`src/rtl/alu_issue_unit.sv`:
```
`default_nettype none
`timescale 1ns/1ps
// +----------------------------------------------------------------------------+
// | Module      : alu_issue_unit                                               |
// | Description : Issue unit for an external 32-bit ALU. Accepts one request   |
// |               every three cycles, reads the operands from an 8 x 32-bit    |
// |               register file (r0 hard-wired to zero), drives the ALU with   |
// |               registered operands and writes the result back.             |
// |               IDLE accepts a request, EXEC captures the ALU result, and    |
// |               WB raises done and commits at the edge that leaves it.       |
// | Ports       : clk, rst            - clock, synchronous active-high reset   |
// |               in_valid/in_ready   - issue handshake                        |
// |               in_op,in_rs,in_rt,in_rd - opcode and register indices        |
// |               alu_a,alu_b,alu_op  - registered ALU operands and opcode     |
// |               alu_result,alu_zero,alu_overflow - ALU response              |
// |               done,done_zero,done_ovf,done_illegal - completion pulse/flags|
// |               ovf_sticky          - any overflow seen since reset          |
// |               dbg_sel/dbg_data    - combinational register-file read port  |
// | Revision    : 1.0 - initial release                                        |
// +----------------------------------------------------------------------------+
module alu_issue_unit (
    input  logic        clk,
    input  logic        rst,
    input  logic        in_valid,
    output logic        in_ready,
    input  logic [2:0]  in_op,
    input  logic [2:0]  in_rs,
    input  logic [2:0]  in_rt,
    input  logic [2:0]  in_rd,
    output logic [31:0] alu_a,
    output logic [31:0] alu_b,
    output logic [2:0]  alu_op,
    input  logic [31:0] alu_result,
    input  logic        alu_zero,
    input  logic        alu_overflow,
    output logic        done,
    output logic        done_zero,
    output logic        done_ovf,
    output logic        done_illegal,
    output logic        ovf_sticky,
    input  logic [2:0]  dbg_sel,
    output logic [31:0] dbg_data
);

    localparam logic [1:0] c_ST_IDLE = 2'd0;
    localparam logic [1:0] c_ST_EXEC = 2'd1;
    localparam logic [1:0] c_ST_WB   = 2'd2;

    localparam logic [2:0] c_OP_ADD  = 3'b010;
    localparam logic [2:0] c_OP_SUB  = 3'b110;

    logic [1:0]  r_state;
    logic [31:0] r_regs [8];
    logic [2:0]  r_rd;
    logic        r_illegal;
    logic [31:0] r_result;

    logic        w_illegal;
    logic        w_ovf;

    // Opcodes 011, 100 and 101 have no defined ALU function.
    assign w_illegal = (in_op == 3'b011) || (in_op == 3'b100) || (in_op == 3'b101);

    // The ALU overflow flag is meaningless outside ADD/SUB, so it is masked here.
    assign w_ovf = alu_overflow && ((alu_op == c_OP_ADD) || (alu_op == c_OP_SUB));

    assign in_ready = (r_state == c_ST_IDLE);

    // r_regs[0] is cleared by reset and never written, so it always reads zero.
    assign dbg_data = r_regs[dbg_sel];

    always_ff @(posedge clk) begin
        if (rst) begin
            r_state      <= c_ST_IDLE;
            alu_a        <= '0;
            alu_b        <= '0;
            alu_op       <= '0;
            r_rd         <= '0;
            r_illegal    <= 1'b0;
            r_result     <= '0;
            done         <= 1'b0;
            done_zero    <= 1'b0;
            done_ovf     <= 1'b0;
            done_illegal <= 1'b0;
            ovf_sticky   <= 1'b0;
            for (int i = 0; i < 8; i++) begin
                r_regs[i] <= '0;
            end
        end else begin
            case (r_state)
                c_ST_IDLE: begin
                    if (in_valid) begin
                        // Operands are read here; the previous write-back has
                        // already landed, so no forwarding path is needed.
                        alu_a     <= r_regs[in_rs];
                        alu_b     <= r_regs[in_rt];
                        alu_op    <= in_op;
                        r_rd      <= in_rd;
                        r_illegal <= w_illegal;
                        r_state   <= c_ST_EXEC;
                    end
                end
                c_ST_EXEC: begin
                    r_result     <= alu_result;
                    done         <= 1'b1;
                    done_zero    <= alu_zero;
                    done_ovf     <= w_ovf;
                    done_illegal <= r_illegal;
                    if (w_ovf) begin
                        ovf_sticky <= 1'b1;
                    end
                    r_state      <= c_ST_WB;
                end
                c_ST_WB: begin
                    // done_ovf/done_illegal hold the captured flags for this op.
                    if (!done_ovf && !done_illegal && (r_rd != 3'd0)) begin
                        r_regs[r_rd] <= r_result;
                    end
                    done         <= 1'b0;
                    done_zero    <= 1'b0;
                    done_ovf     <= 1'b0;
                    done_illegal <= 1'b0;
                    r_state      <= c_ST_IDLE;
                end
                default: begin
                    r_state <= c_ST_IDLE;
                end
            endcase
        end
    end

endmodule
`default_nettype wire

```
`config.mk`:
```
export PLATFORM = ihp-sg13g2
export DESIGN_NAME = alu_issue_unit
export DESIGN_NICKNAME = d
export VERILOG_FILES = /design/src/rtl/alu_issue_unit.sv
export SDC_FILE = /design/constraint.sdc
export NUM_CORES = 1
export LEC_CHECK = 0
export ABC_AREA = 1
export BUFFER_PORTS_ARGS = -buffer_cell sg13g2_buf_2
export CAP_MARGIN = 10
export CORE_MARGIN = 17
export CORE_UTILIZATION = 35
export DETAILED_ROUTE_END_ITERATION = 7
export PLACE_DENSITY = 0.48
export SYNTH_ARGS = -nofsm -noshare
export SYNTH_HDL_FRONTEND = slang
export SYNTH_SLANG_ARGS = --single-unit
```
`constraint.sdc`:
```
create_clock -name clk -period 2.9 [get_ports clk]
set_input_delay 0.29 -clock clk [delete_from_list [all_inputs] [get_ports clk]]
set_output_delay 0.29 -clock clk [all_outputs]
set_load 0.01 [all_outputs]
```
Word level (Yosys, flattened, before mapping)
Memory sizes are Yosys's and may differ from the RTL's. A register that Yosys moved wholly into a read port is not among the register bits.
Cells that the tools add are included.
- multiplexer cells: 15
- reductions and logical operators: 14
- equal/unequal tests: 8
- operators with widths (operator ; number):
    $mux W32 ; 1
    $reduce_or A32 Y1 ; 1
    $eq A3 B3 Y1 const B ; 3
    $pmux W1 S2 ; 4
    $mux W1 ; 7
    $eq A3 B2 Y1 const B ; 2
    $pmux W2 S2 ; 1
    $reduce_and A2 Y1 ; 2
    $logic_and A1 B1 Y1 ; 3
    $logic_or A1 B1 Y1 ; 3
    $mux W3 ; 1
    $reduce_bool A3 Y1 ; 1
    $eq A2 B1 Y1 const B ; 1
    $eq A2 B2 Y1 const B ; 1
    $logic_not A1 Y1 ; 2
    $logic_not A2 Y1 ; 1
    $mux W2 ; 1
    $ne A2 B2 Y1 const B ; 1
    $reduce_bool A2 Y1 ; 1
- RAM bits: 256
- input bits: 52
- output and inout bits: 105
- register bits after elaboration: 46
- logic and storage cells: 48
- memories: 1
- memories (memory ; depth ; width ; read ports ; clocked after memory_dff ; wr ports ; RTL line ; source):
    r_regs ; 8 ; 32 ; 3 ; 2 ; 8 ; 53 ; logic [31:0] r_regs [8];

Depth between registers and ports, before layout
Gate-level depths: netlist of run 1.
- word-level depth: 9
- depth in mapped cells: 12

Least setup slack after synthesis of run 1
Ideal clock, no wire load.
- kind: input-to-output
- from: in dbg_sel[0]
- to: out dbg_data[19]
- path buffers: 3
- arrival: 886 ps
- data required time: 2610 ps
- cell stages on the path: 8
- slack: 1724 ps
- cell sequence: buf_1 > inv_1 > nand2_1 > buf_1 > buf_2 > nor2b_1 > nor2_1 > a22oi_1
- longest elaborated chain between the ends: 1
- RTL lines (element ; RTL line ; source):
    from (decl) ; 41 ; input logic [2:0] dbg_sel,
    $mem_v2 Z8 W32 ; n/a ;
    to (decl) ; 42 ; output logic [31:0] dbg_data
Every way passes these cells.

Worst setup path in the final report of run 1
- from: in dbg_sel[0]
- to: out dbg_data[21]
Same word-level chain as after synthesis.

==> results.txt, run 1 <==
Run status = complete, no violations
Detailed placement HPWL = 88,000 µm
Reg2reg path depth = 6
WP data required = 2.61 ns
Vias per cell = 5.89
Initial core utilization = 0.353
Full die area = 136,000 µm²
Max Root-Sink Buffers = 3
Antenna violations before repair = 0
Core Util, Final = 0.405
Main synth FF type = dfrbpq_1
CTS tree = done
Worst-skew pair later-pin latency = 0.29 ns
Number of I/O pins = 157
Clock slew at reported path FFs = 0.02 ns
Fraction of layout cells with a size suffix above 1 = 0.0677
Critical path startpoint category = input pin
RePlAce Congestion = 0.494
Commonest non-fill, non-tap cell in the layout = nand2_1
# setup viols final = 0
Avg Inst Size Synth = 12.9 µm²
R2R Setup Slk = 1.06 ns
Minimum clock period = 2.06 ns
Slew Viols, Final = 0
Worst-Margin Slew = 0.646 ns
Area of the core = 111,000 µm²
FF-to-FF End = r_regs[2][13]
Vias in the first global route = 21,694
Hold path cells = 3
Worst Path Arrival = 1.77 ns
Synth Cell Area = 39,300 µm²
Yosys cell types = 23
RSZ-0062 raised after global routing = no
Clock Skew = 0.00885 ns
Worst r2r src = r_rd[1]
GRT Overall Usage = 0.103
Count of nets after finishing = 3,741
Via Count = 21,762
Total of max-cap violations = 0
Cell breakdown of the critical path = buf_2 > inv_1 > nand2_1 > buf_1 > buf_1 > nor2b_1 > nor2_1 > a22oi_1 > buf_2
Area growth syn-to-layout = 14.9%
Drt wl/cell = 29.7 µm
Die span in y = 369 µm
Synth Register Bits = 334
Sink Count = 334
Clock root buffer master = buf_16
Setup_tns = 0 ns
Max-fanout violation count = 0
Post-DRT Antenna Nets = 0
Max_slew headroom = 0.742
Cts repair resizes = 0
Cts bufs inserted = 51
Power Density = 260 nW/µm²
DRC viols = 0
First-pass GRT wire length = 163,000 µm
DRT Pass-1 Iters = 5
HP Start = alu_zero
WS Path Type = in2out
Leak = 4250 nW
Tcrit/Tclk final = 0.709
Largest net degree at the start of global routing = 9
Final wirelength = 110,000 µm
Tap Cells = 0
Max frequency = 486 MHz
Die X-Extent = 369 µm
CP max stage cell = nand2_1
CP Max Fanout = 7
Worst VDD drop = 18.6 mV
Initial drt markers = 1,304
N_diodes = 0
Commonest cells after routing, fill and taps aside = nand2_1 (843), nand3_1 (676), buf_1 (377)
CP endpoint kind = output port
IO Port Bufs = 156
Register area share after synthesis = 0.417
Rows = 88
Design Power = 11.7 mW
Setup Buffers After CTS = 0
Yosys warns = 1
Max incr delay on CP = 0.31 ns
Hold buffer count at cts = 0
Hold worst-path end = done_zero
CP Launch Point = dbg_sel[0]
Cell count after synthesis = 3,051
Fin. Hold Viols = 0
Worst hold-check path type = in2reg
GRT overflow = 0
H-Tree Level Count = 3
-- cell families after synthesis --
kind of cell | synth area share
AND/OR/NAND/NOR | 0.355
AO/OA/AOI/OAI | 0.103
buffers and inverters | 0.126
flip-flops | 0.417
other | 0.000185
-- synth_stat cells (all sizes together), types with 6 or more instances --
| cell | count | area [µm²] |
|---|---|---|
| nand2 | 845 | 6140 |
| nand3 | 676 | 6130 |
| dfrbpq | 334 | 16400 |
| buf | 306 | 3600 |
| inv | 242 | 1330 |
| a21oi | 235 | 2130 |
| nor2 | 173 | 1270 |
| o21ai | 134 | 1220 |
| a22oi | 64 | 694 |
| nor2b | 33 | 303 |
| nand4 | 6 | 65.3 |
-- sequential cells by signal, summed over array words and instances, names as in the netlist --
| signal | cells |
|---|---|
| r_illegal | 1 |
| r_result | 32 |
| done_ovf | 1 |
| r_rd | 3 |
| alu_b | 32 |
| alu_a | 32 |
| r_state | 2 |
| done_illegal | 1 |
| alu_op | 3 |
| r_regs | 224 |
| done_zero | 1 |
| done | 1 |
| ovf_sticky | 1 |
-- worst max-delay path: cells and delay by family --
kind                   cells  cell delay, ns
AOI/OAI and AO/OA          1            0.15
buffers and inverters      5            0.88
and+or+nand+nor            3            0.43
-- cell type report --
cell class / instances / area [µm²]
sequential: 334 / 16400
clock inverter: 1 / 7.26
tie: 334 / 2420
inverter: 242 / 1330
fill: 7385 / 66200
multi-input combinational: 2168 / 18000
timing repair buffer: 558 / 4420
clock buffer: 57 / 2590
-- per-stage QoR --
stage | setup WS [ns] | hold slack, ns | cell area, µm² | std cells
6_report | 0.843 | 0.177 | 45100 | 3694
5_1_grt | 0.711 | 0.116 | 45100 | 3694
4_1_cts | 0.844 | 0.116 | 45100 | 3694
3_5_place_dp | 0.848 | 0.281 | 42500 | 3636
3_3_place_gp | 0.878 | 0.277 | 42500 | 3636
2_1_floorplan | 1.72 | 0.269 | 41700 | 3384
-- where the power goes --
part | total, mW | switching, mW | internal, mW
clock | 4.37 | 1.50 | 2.86
sequential | 6.43 | 0.0709 | 6.36
combinational | 0.915 | 0.637 | 0.278
-- worst max path at each step --
stage                               to  slack (ns)  cells after the start
final                     dbg_data[21]        0.84                      9
after detailed placement  dbg_data[20]        0.85                      9
after global placement    dbg_data[12]        0.88                      9
after CTS                 dbg_data[20]        0.84                      9
after global routing      dbg_data[12]        0.71                      9
after floorplan           dbg_data[19]        1.72                      8
-- layer usage --
metal,part of all wire,wire [µm],GRT usage,vias up
Metal5,0.0012,137,0,-
Metal4,0.040,4350,0.00179,16
Metal3,0.48,52700,0.180,671
Metal2,0.48,52500,0.236,9900
Metal1,-,-,-,11175
(Power assumes the default switching activity.)
==> run 2: changes to the inputs <==
PLACE_DENSITY = 0.5   (was 0.48)
clock period = 1.89 ns   (was 2.9 ns; I/O delays follow)
==> run 2 against run 1 <==
Effect of this change: clock skew shrank 0.0026 ns; non-clock buffer count grew 40; core utilization grew 0.54 points; global-route usage grew 0.077 points; largest power group unchanged; largest cell class unchanged.
==> results.txt, run 2 (synthesis gave the netlist of run 1 again) <==
Metal2 usage = 0.237 (was 0.236)
CP endpoint kind = flip-flop (was output port)
Vias per cell = 5.88 (was 5.89)
Max-fanout violation count = 0 (unchanged)
Multi-input gate area in the final layout = 18,000 µm² (unchanged)
Final wirelength = 110,000 µm (about the same)
Reg2reg path depth = 10 (was 6)
GRT Overall Usage = 0.104 (was 0.103)
Via Count = 21,963 (was 21,762)
Vias in the first global route = 21,958 (was 21,694)
DRT Pass-1 Iters = 5 (unchanged)
Clock root buffer master = buf_16 (unchanged)
# fillers = 7,224 (was 7,385)
Initial core utilization = 0.353 (unchanged)
Area growth syn-to-layout = 16.4% (was 14.9%)
Proportion of power drawn by combinational gates = 0.081 (was 0.078)
Design Power = 18.0 mW (was 11.7 mW)
GR Util Metal3 = 0.182 (was 0.180)
Worst-Margin Slew = 0.405 ns (was 0.646 ns)
Count of nets after finishing = 3,781 (was 3,741)
Fin Hold WS = 0.0707 ns (was 0.177 ns)
Hold path cells = 3 (unchanged)
Rows = 88 (unchanged)
Antenna violations before repair = 0 (unchanged)
Clock share of power = 0.372 (was 0.373)
WP data required = 2.05 ns (was 2.61 ns)
Drt wl/cell = 29.6 µm (was 29.7 µm)
Number of I/O pins = 157 (unchanged)
Largest register FFs = 224 (unchanged)
Core Util, Final = 0.411 (was 0.405)
Worst VDD drop = 10.4 mV (was 18.6 mV)
GRT Max-Usage Layer = Metal2 (unchanged)
Hold buffer count at cts = 0 (unchanged)
WS Path Type = reg2reg (was in2out)
Setup_tns = 0 ns (unchanged)
Full die area = 136,000 µm² (unchanged)
Area of the core = 111,000 µm² (unchanged)
Sequential share of power = 0.547 (was 0.549)
Seq. cell area = 16,400 µm² (unchanged)
Worst hold-check path type = in2reg (unchanged)
Switching Fraction = 0.190 (was 0.189)
Commonest non-fill, non-tap cell in the layout = nand2_1 (unchanged)
RePlAce Congestion = 0.509 (was 0.494)
H-Tree Level Count = 3 (unchanged)
DRC viols = 0 (unchanged)
Leak = 4260 nW (was 4250 nW)
Tap Cells = 0 (unchanged)
Run status = complete, no violations (unchanged)
Max Root-Sink Buffers = 3 (unchanged)
PnR worst setup slack = 0.215 ns (was 0.843 ns)
CP Max Fanout = 8 (was 7)
Worst-skew pair later-pin latency = 0.29 ns (about the same)
Die X-Extent = 369 µm (unchanged)
Post-DRT Antenna Nets = 0 (unchanged)
Initial drt markers = 1,264 (was 1,304)
Detailed placement HPWL = 88,300 µm (was 88,000 µm)
Minimum clock period = 1.68 ns
Largest net degree at the start of global routing = 9 (unchanged)
Total of max-cap violations = 0 (unchanged)
P_int = 14.6 mW (was 9.49 mW)
Fin. Hold Viols = 0 (unchanged)
Fraction of layout cells with a size suffix above 1 = 0.0795 (was 0.0677)
RSZ-0062 raised after global routing = no (unchanged)
Commonest cells after routing, fill and taps aside = nand2_1 (843), nand3_1 (676), buf_1 (370) (was nand2_1 (843), nand3_1 (676), buf_1 (377))
Sink Count = 334 (unchanged)
IO Port Bufs = 156 (unchanged)
Clock Skew = 0.00627 ns (was 0.00885 ns)
N_diodes = 0 (unchanged)
Die span in y = 369 µm (unchanged)
Cts bufs inserted = 51 (unchanged)
Net switching power = 3.43 mW (was 2.21 mW)
First-pass GRT wire length = 165,000 µm (was 163,000 µm)
Power Density = 394 nW/µm² (was 260 nW/µm²)
Tcrit/Tclk final = 0.886
Clock slew at reported path FFs = 0.02 ns (about the same)
GRT overflow = 0 (unchanged)
# setup viols final = 0 (unchanged)
Metal4 usage = 0.00188 (was 0.00179)
Max frequency = 597 MHz
CTS tree = done (unchanged)
Setup Buffers After CTS = 0 (unchanged)
Max_slew headroom = 0.838 (was 0.742)
Place WS = 0.175 ns (was 0.848 ns)
Worst Path Arrival = 1.84 ns (was 1.77 ns)
Slew Viols, Final = 0 (unchanged)
Cts repair resizes = 0 (unchanged)
Critical path startpoint category = flip-flop (was input pin)
Biggest register = r_regs (unchanged)
[run 2: cell count changes in the layout (fill, tap and decap cells not counted)]
cell / delta
buf_2: +28
buf_8: +13
buf_1: -7
buf_4: +6
[run 2: metal layers]
layer	up-vias	wire length (µm)
Metal1	11251	-
Metal2	10050	52500
Metal5	-	56
Metal4	12	3870
Metal3	650	54000
[run 2: layout make-up]
type / instances / share of cell area
multi-input cells: 2168 / 0.393
flip-flops and latches: 334 / 0.358
repair buffers: 598 / 0.110
clock buffers: 57 / 0.0566
tie cells: 334 / 0.0530
inverters: 242 / 0.0292
clock inverters: 1 / 0.000159
[run 2: path summary, 6_finish.rpt]
| kind | start | endpoint | slack, ns |
|---|---|---|---|
| max reg2reg | done_ovf | r_regs[2][23] | 0.21 |
| min reg2reg | alu_op[2] | alu_op[2] | 0.28 |
| min | alu_zero | done_zero | 0.07 |
| max | done_ovf | r_regs[2][23] | 0.21 |
[run 2: critical path: stages, from the launching register on]
cell	delay (ns)
dfrbpq_1	0.19
nor2_1	0.16
nand2_2	0.09
nor2b_2	0.15
nand2_2	0.09
nor2_2	0.28
buf_8	0.18
buf_2	0.08
buf_1	0.16
nand3_1	0.11
nand2_1	0.07
[run 2: power by group through the flow]
stage	Clock (mW)	Sequential (mW)	Combinational [mW]
floorplan	0	9.88	0.955
global placement	0	9.94	1.43
detailed placement	0	9.94	1.45
CTS	6.77	9.86	1.45
global route	7.04	9.88	1.63
finish	6.71	9.86	1.45
[run 2: through the flow]
step                instances  instance area (µm²)
global placement         3675                43100
finish                   3734                45700
floorplan                3384                41700
global route             3734                45700
CTS                      3734                45700
detailed placement       3676                43100
==> run 3: changes to the inputs <==
CORE_UTILIZATION = 55   (was 35)
PLACE_DENSITY = 0.75   (was 0.5)
==> run 3 against run 2 <==
Effect of this change: clock-buffer cell count unchanged; final area decreased by 0.77%; sequential share of layout area increased by 0.28 points; via count increased by 4.2%; combinational power about the same; critical endpoint is now r_regs[3][11]; largest cell class unchanged; largest power group unchanged; highest routed layer unchanged.
==> results.txt, run 3 (synthesis gave the netlist of run 1 again) <==
Area growth syn-to-layout = 15.5% (was 16.4%)
Worst-skew pair later-pin latency = 0.35 ns (was 0.29 ns)
CP max stage cell = dlygate4sd3_1 (was nor2_2)
GRT Overall Usage = 0.142 (was 0.104)
Proportion of power drawn by combinational gates = 0.082 (was 0.081)
Switching Fraction = 0.186 (was 0.190)
Net switching power = 3.24 mW (was 3.43 mW)
# fillers = 3,798 (was 7,224)
Max-fanout violation count = 0 (unchanged)
Area of the core = 70,600 µm² (was 111,000 µm²)
CP most frequent cell = nand2_2 (unchanged)
Antenna violations before repair = 0 (unchanged)
Detailed placement HPWL = 79,700 µm (was 88,300 µm)
IO Port Bufs = 156 (unchanged)
Vias in the first global route = 21,491 (was 21,958)
WP data required = 2.10 ns (was 2.05 ns)
Worst-Margin Slew = 0.476 ns (was 0.405 ns)
# setup viols final = 0 (unchanged)
Initial core utilization = 0.556 (was 0.353)
WS Path Type = in2reg (was reg2reg)
Fraction of layout cells with a size suffix above 1 = 0.0764 (was 0.0795)
Clock slew at reported path FFs = 0.03 ns (was 0.02 ns)
Critical path startpoint category = input pin (was flip-flop)
Leak = 1790 nW (was 4260 nW)
Cts bufs inserted = 51 (unchanged)
Final wirelength = 101,000 µm (was 110,000 µm)
H-Tree Level Count = 3 (unchanged)
Slew Viols, Final = 0 (unchanged)
Die span in y = 301 µm (was 369 µm)
Count of nets after finishing = 3,762 (was 3,781)
First-pass GRT wire length = 152,000 µm (was 165,000 µm)
Power Density = 385 nW/µm² (was 394 nW/µm²)
Clock Skew = 0.0188 ns (was 0.00627 ns)
Commonest cells after routing, fill and taps aside = nand2_1 (843), nand3_1 (676), buf_1 (362) (was nand2_1 (843), nand3_1 (676), buf_1 (370))
Clock share of power = 0.353 (was 0.372)
CTS tree = done (unchanged)
Largest net degree at the start of global routing = 9 (unchanged)
RSZ-0062 raised after global routing = no (unchanged)
Worst VDD drop = 13.3 mV (was 10.4 mV)
CP endpoint kind = flip-flop (unchanged)
Top Family by Delay on Critical Path = buffers and inverters (was simple AND/OR/NAND/NOR gates)
DRC viols = 0 (unchanged)
Setup_tns = 0 ns (unchanged)
R2R Setup Slk = 0.33 ns (was 0.21 ns)
CP Max Fanout = 8 (unchanged)
Total of max-cap violations = 0 (unchanged)
Reg2reg path depth = 9 (was 10)
Commonest non-fill, non-tap cell in the layout = nand2_1 (unchanged)
Via Count = 22,895 (was 21,963)
Max_slew headroom = 0.810 (was 0.838)
Worst hold-check path type = in2reg (unchanged)
Sink Count = 334 (unchanged)
Biggest register = r_regs (unchanged)
Tap Cells = 0 (unchanged)
Hold path cells = 3 (unchanged)
N_diodes = 0 (unchanged)
Worst Path Arrival = 1.85 ns (was 1.84 ns)
Buf/Inv on CP = 5 (was 3)
DRT Pass-1 Iters = 5 (unchanged)
Number of I/O pins = 157 (unchanged)
GRT overflow = 0 (unchanged)
Full die area = 90,700 µm² (was 136,000 µm²)
Drt wl/cell = 27.1 µm (was 29.6 µm)
Max frequency = 611 MHz (was 597 MHz)
Setup Buffers After CTS = 0 (unchanged)
Largest register FFs = 224 (unchanged)
Die X-Extent = 301 µm (was 369 µm)
Vias per cell = 6.16 (was 5.88)
Initial drt markers = 2,167 (was 1,264)
Core Util, Final = 0.642 (was 0.411)
Post-DRT Antenna Nets = 0 (unchanged)
Rows = 70 (was 88)
RePlAce Congestion = 0.534 (was 0.509)
Max incr delay on CP = 0.37 ns (was 0.28 ns)
Fin. Hold Viols = 0 (unchanged)
Clock root buffer master = buf_8 (was buf_16)
Sequential share of power = 0.564 (was 0.547)
Tcrit/Tclk final = 0.866 (was 0.886)
Number of cells on the critical path = 11 (was 10)
Run status = complete, no violations (unchanged)
Minimum clock period = 1.64 ns (was 1.68 ns)
Max Root-Sink Buffers = 3 (unchanged)
Cell breakdown of the critical path = dlygate4sd3_1 > buf_2 > inv_4 > nand2_2 > nor2b_2 > nand2_2 > nor2_2 > buf_8 > buf_1 > nand3_1 > nand2_1 (was nor2_1 > nand2_2 > nor2b_2 > nand2_2 > nor2_2 > buf_8 > buf_2 > buf_1 > nand3_1 > nand2_1)
P_int = 14.2 mW (was 14.6 mW)
-- run 3: changes by cell type in the layout (fill, tap and decap cells not counted) --
cell | previous run | this run
buf_16 | 57 | 48
buf_1 | 370 | 362
buf_8 | 15 | 23
buf_2 | 204 | 192
dlygate4sd3_1 | 0 | 2
-- run 3: final timing paths --
kind / start / endpoint
max: rst / r_regs[3][11]
min: alu_result[13] / r_result[13]
min reg2reg: alu_op[2] / alu_op[2]
max reg2reg: r_state[1] / r_regs[3][11]
-- run 3: stage by stage --
stage / area (µm²) / worst slack, ns / power, mW / hold slack (ns) / std cells
2_1_floorplan: 41700 / 0.829 / 10.8 / 0.269 / 3384
3_3_place_gp: 42900 / 0.394 / 11.3 / 0.280 / 3655
3_5_place_dp: 42900 / 0.302 / 11.3 / 0.284 / 3655
4_1_cts: 45300 / 0.311 / 17.4 / 0.0188 / 3715
5_1_grt: 45300 / 0.194 / 17.9 / 0.0239 / 3715
6_report: 45300 / 0.253 / 17.5 / 0.0520 / 3715
-- run 3: repair_timing --
item,in CTS,in global routing
resized for setup,0,0
hold buffers,2,0
endpoints found under the hold margin,2,0
-- run 3: cell type report --
type / count / area [µm²] / share of cell area
Tie cell: 334 / 2420 / 0.0535
Inverter: 242 / 1330 / 0.0294
Clock inverter: 1 / 7.26 / 0.000160
Timing Repair Buffer: 579 / 4860 / 0.107
Clock buffer: 57 / 2390 / 0.0527
Sequential cell: 334 / 16400 / 0.361
Multi-Input combinational cell: 2168 / 18000 / 0.396
-- run 3: tightest hold or removal path, delay by kind of cell --
kind	cells	cell delay, ns
AOI/OAI and AO/OA	2	0.11
buffers and inverters	1	0.06
-- run 3: per-layer routing --
metal   wire [µm]  vias to the layer above  global-route usage  part of all wire
Metal1          -                    11231                   -                 -
Metal2      46800                    10247               0.340              0.46
Metal3      44100                     1387               0.223              0.44
Metal4       9700                       30              0.0168             0.096
Metal5        269                        -                   0            0.0027
-- run 3: power by group through the flow --
stage	Combinational, mW	Sequential (mW)	Clock, mW
2_1_floorplan	0.955	9.88	0
3_3_place_gp	1.36	9.94	0
3_5_place_dp	1.39	9.94	0
4_1_cts	1.40	9.87	6.18
5_1_grt	1.58	9.88	6.43
6_report	1.44	9.86	6.17
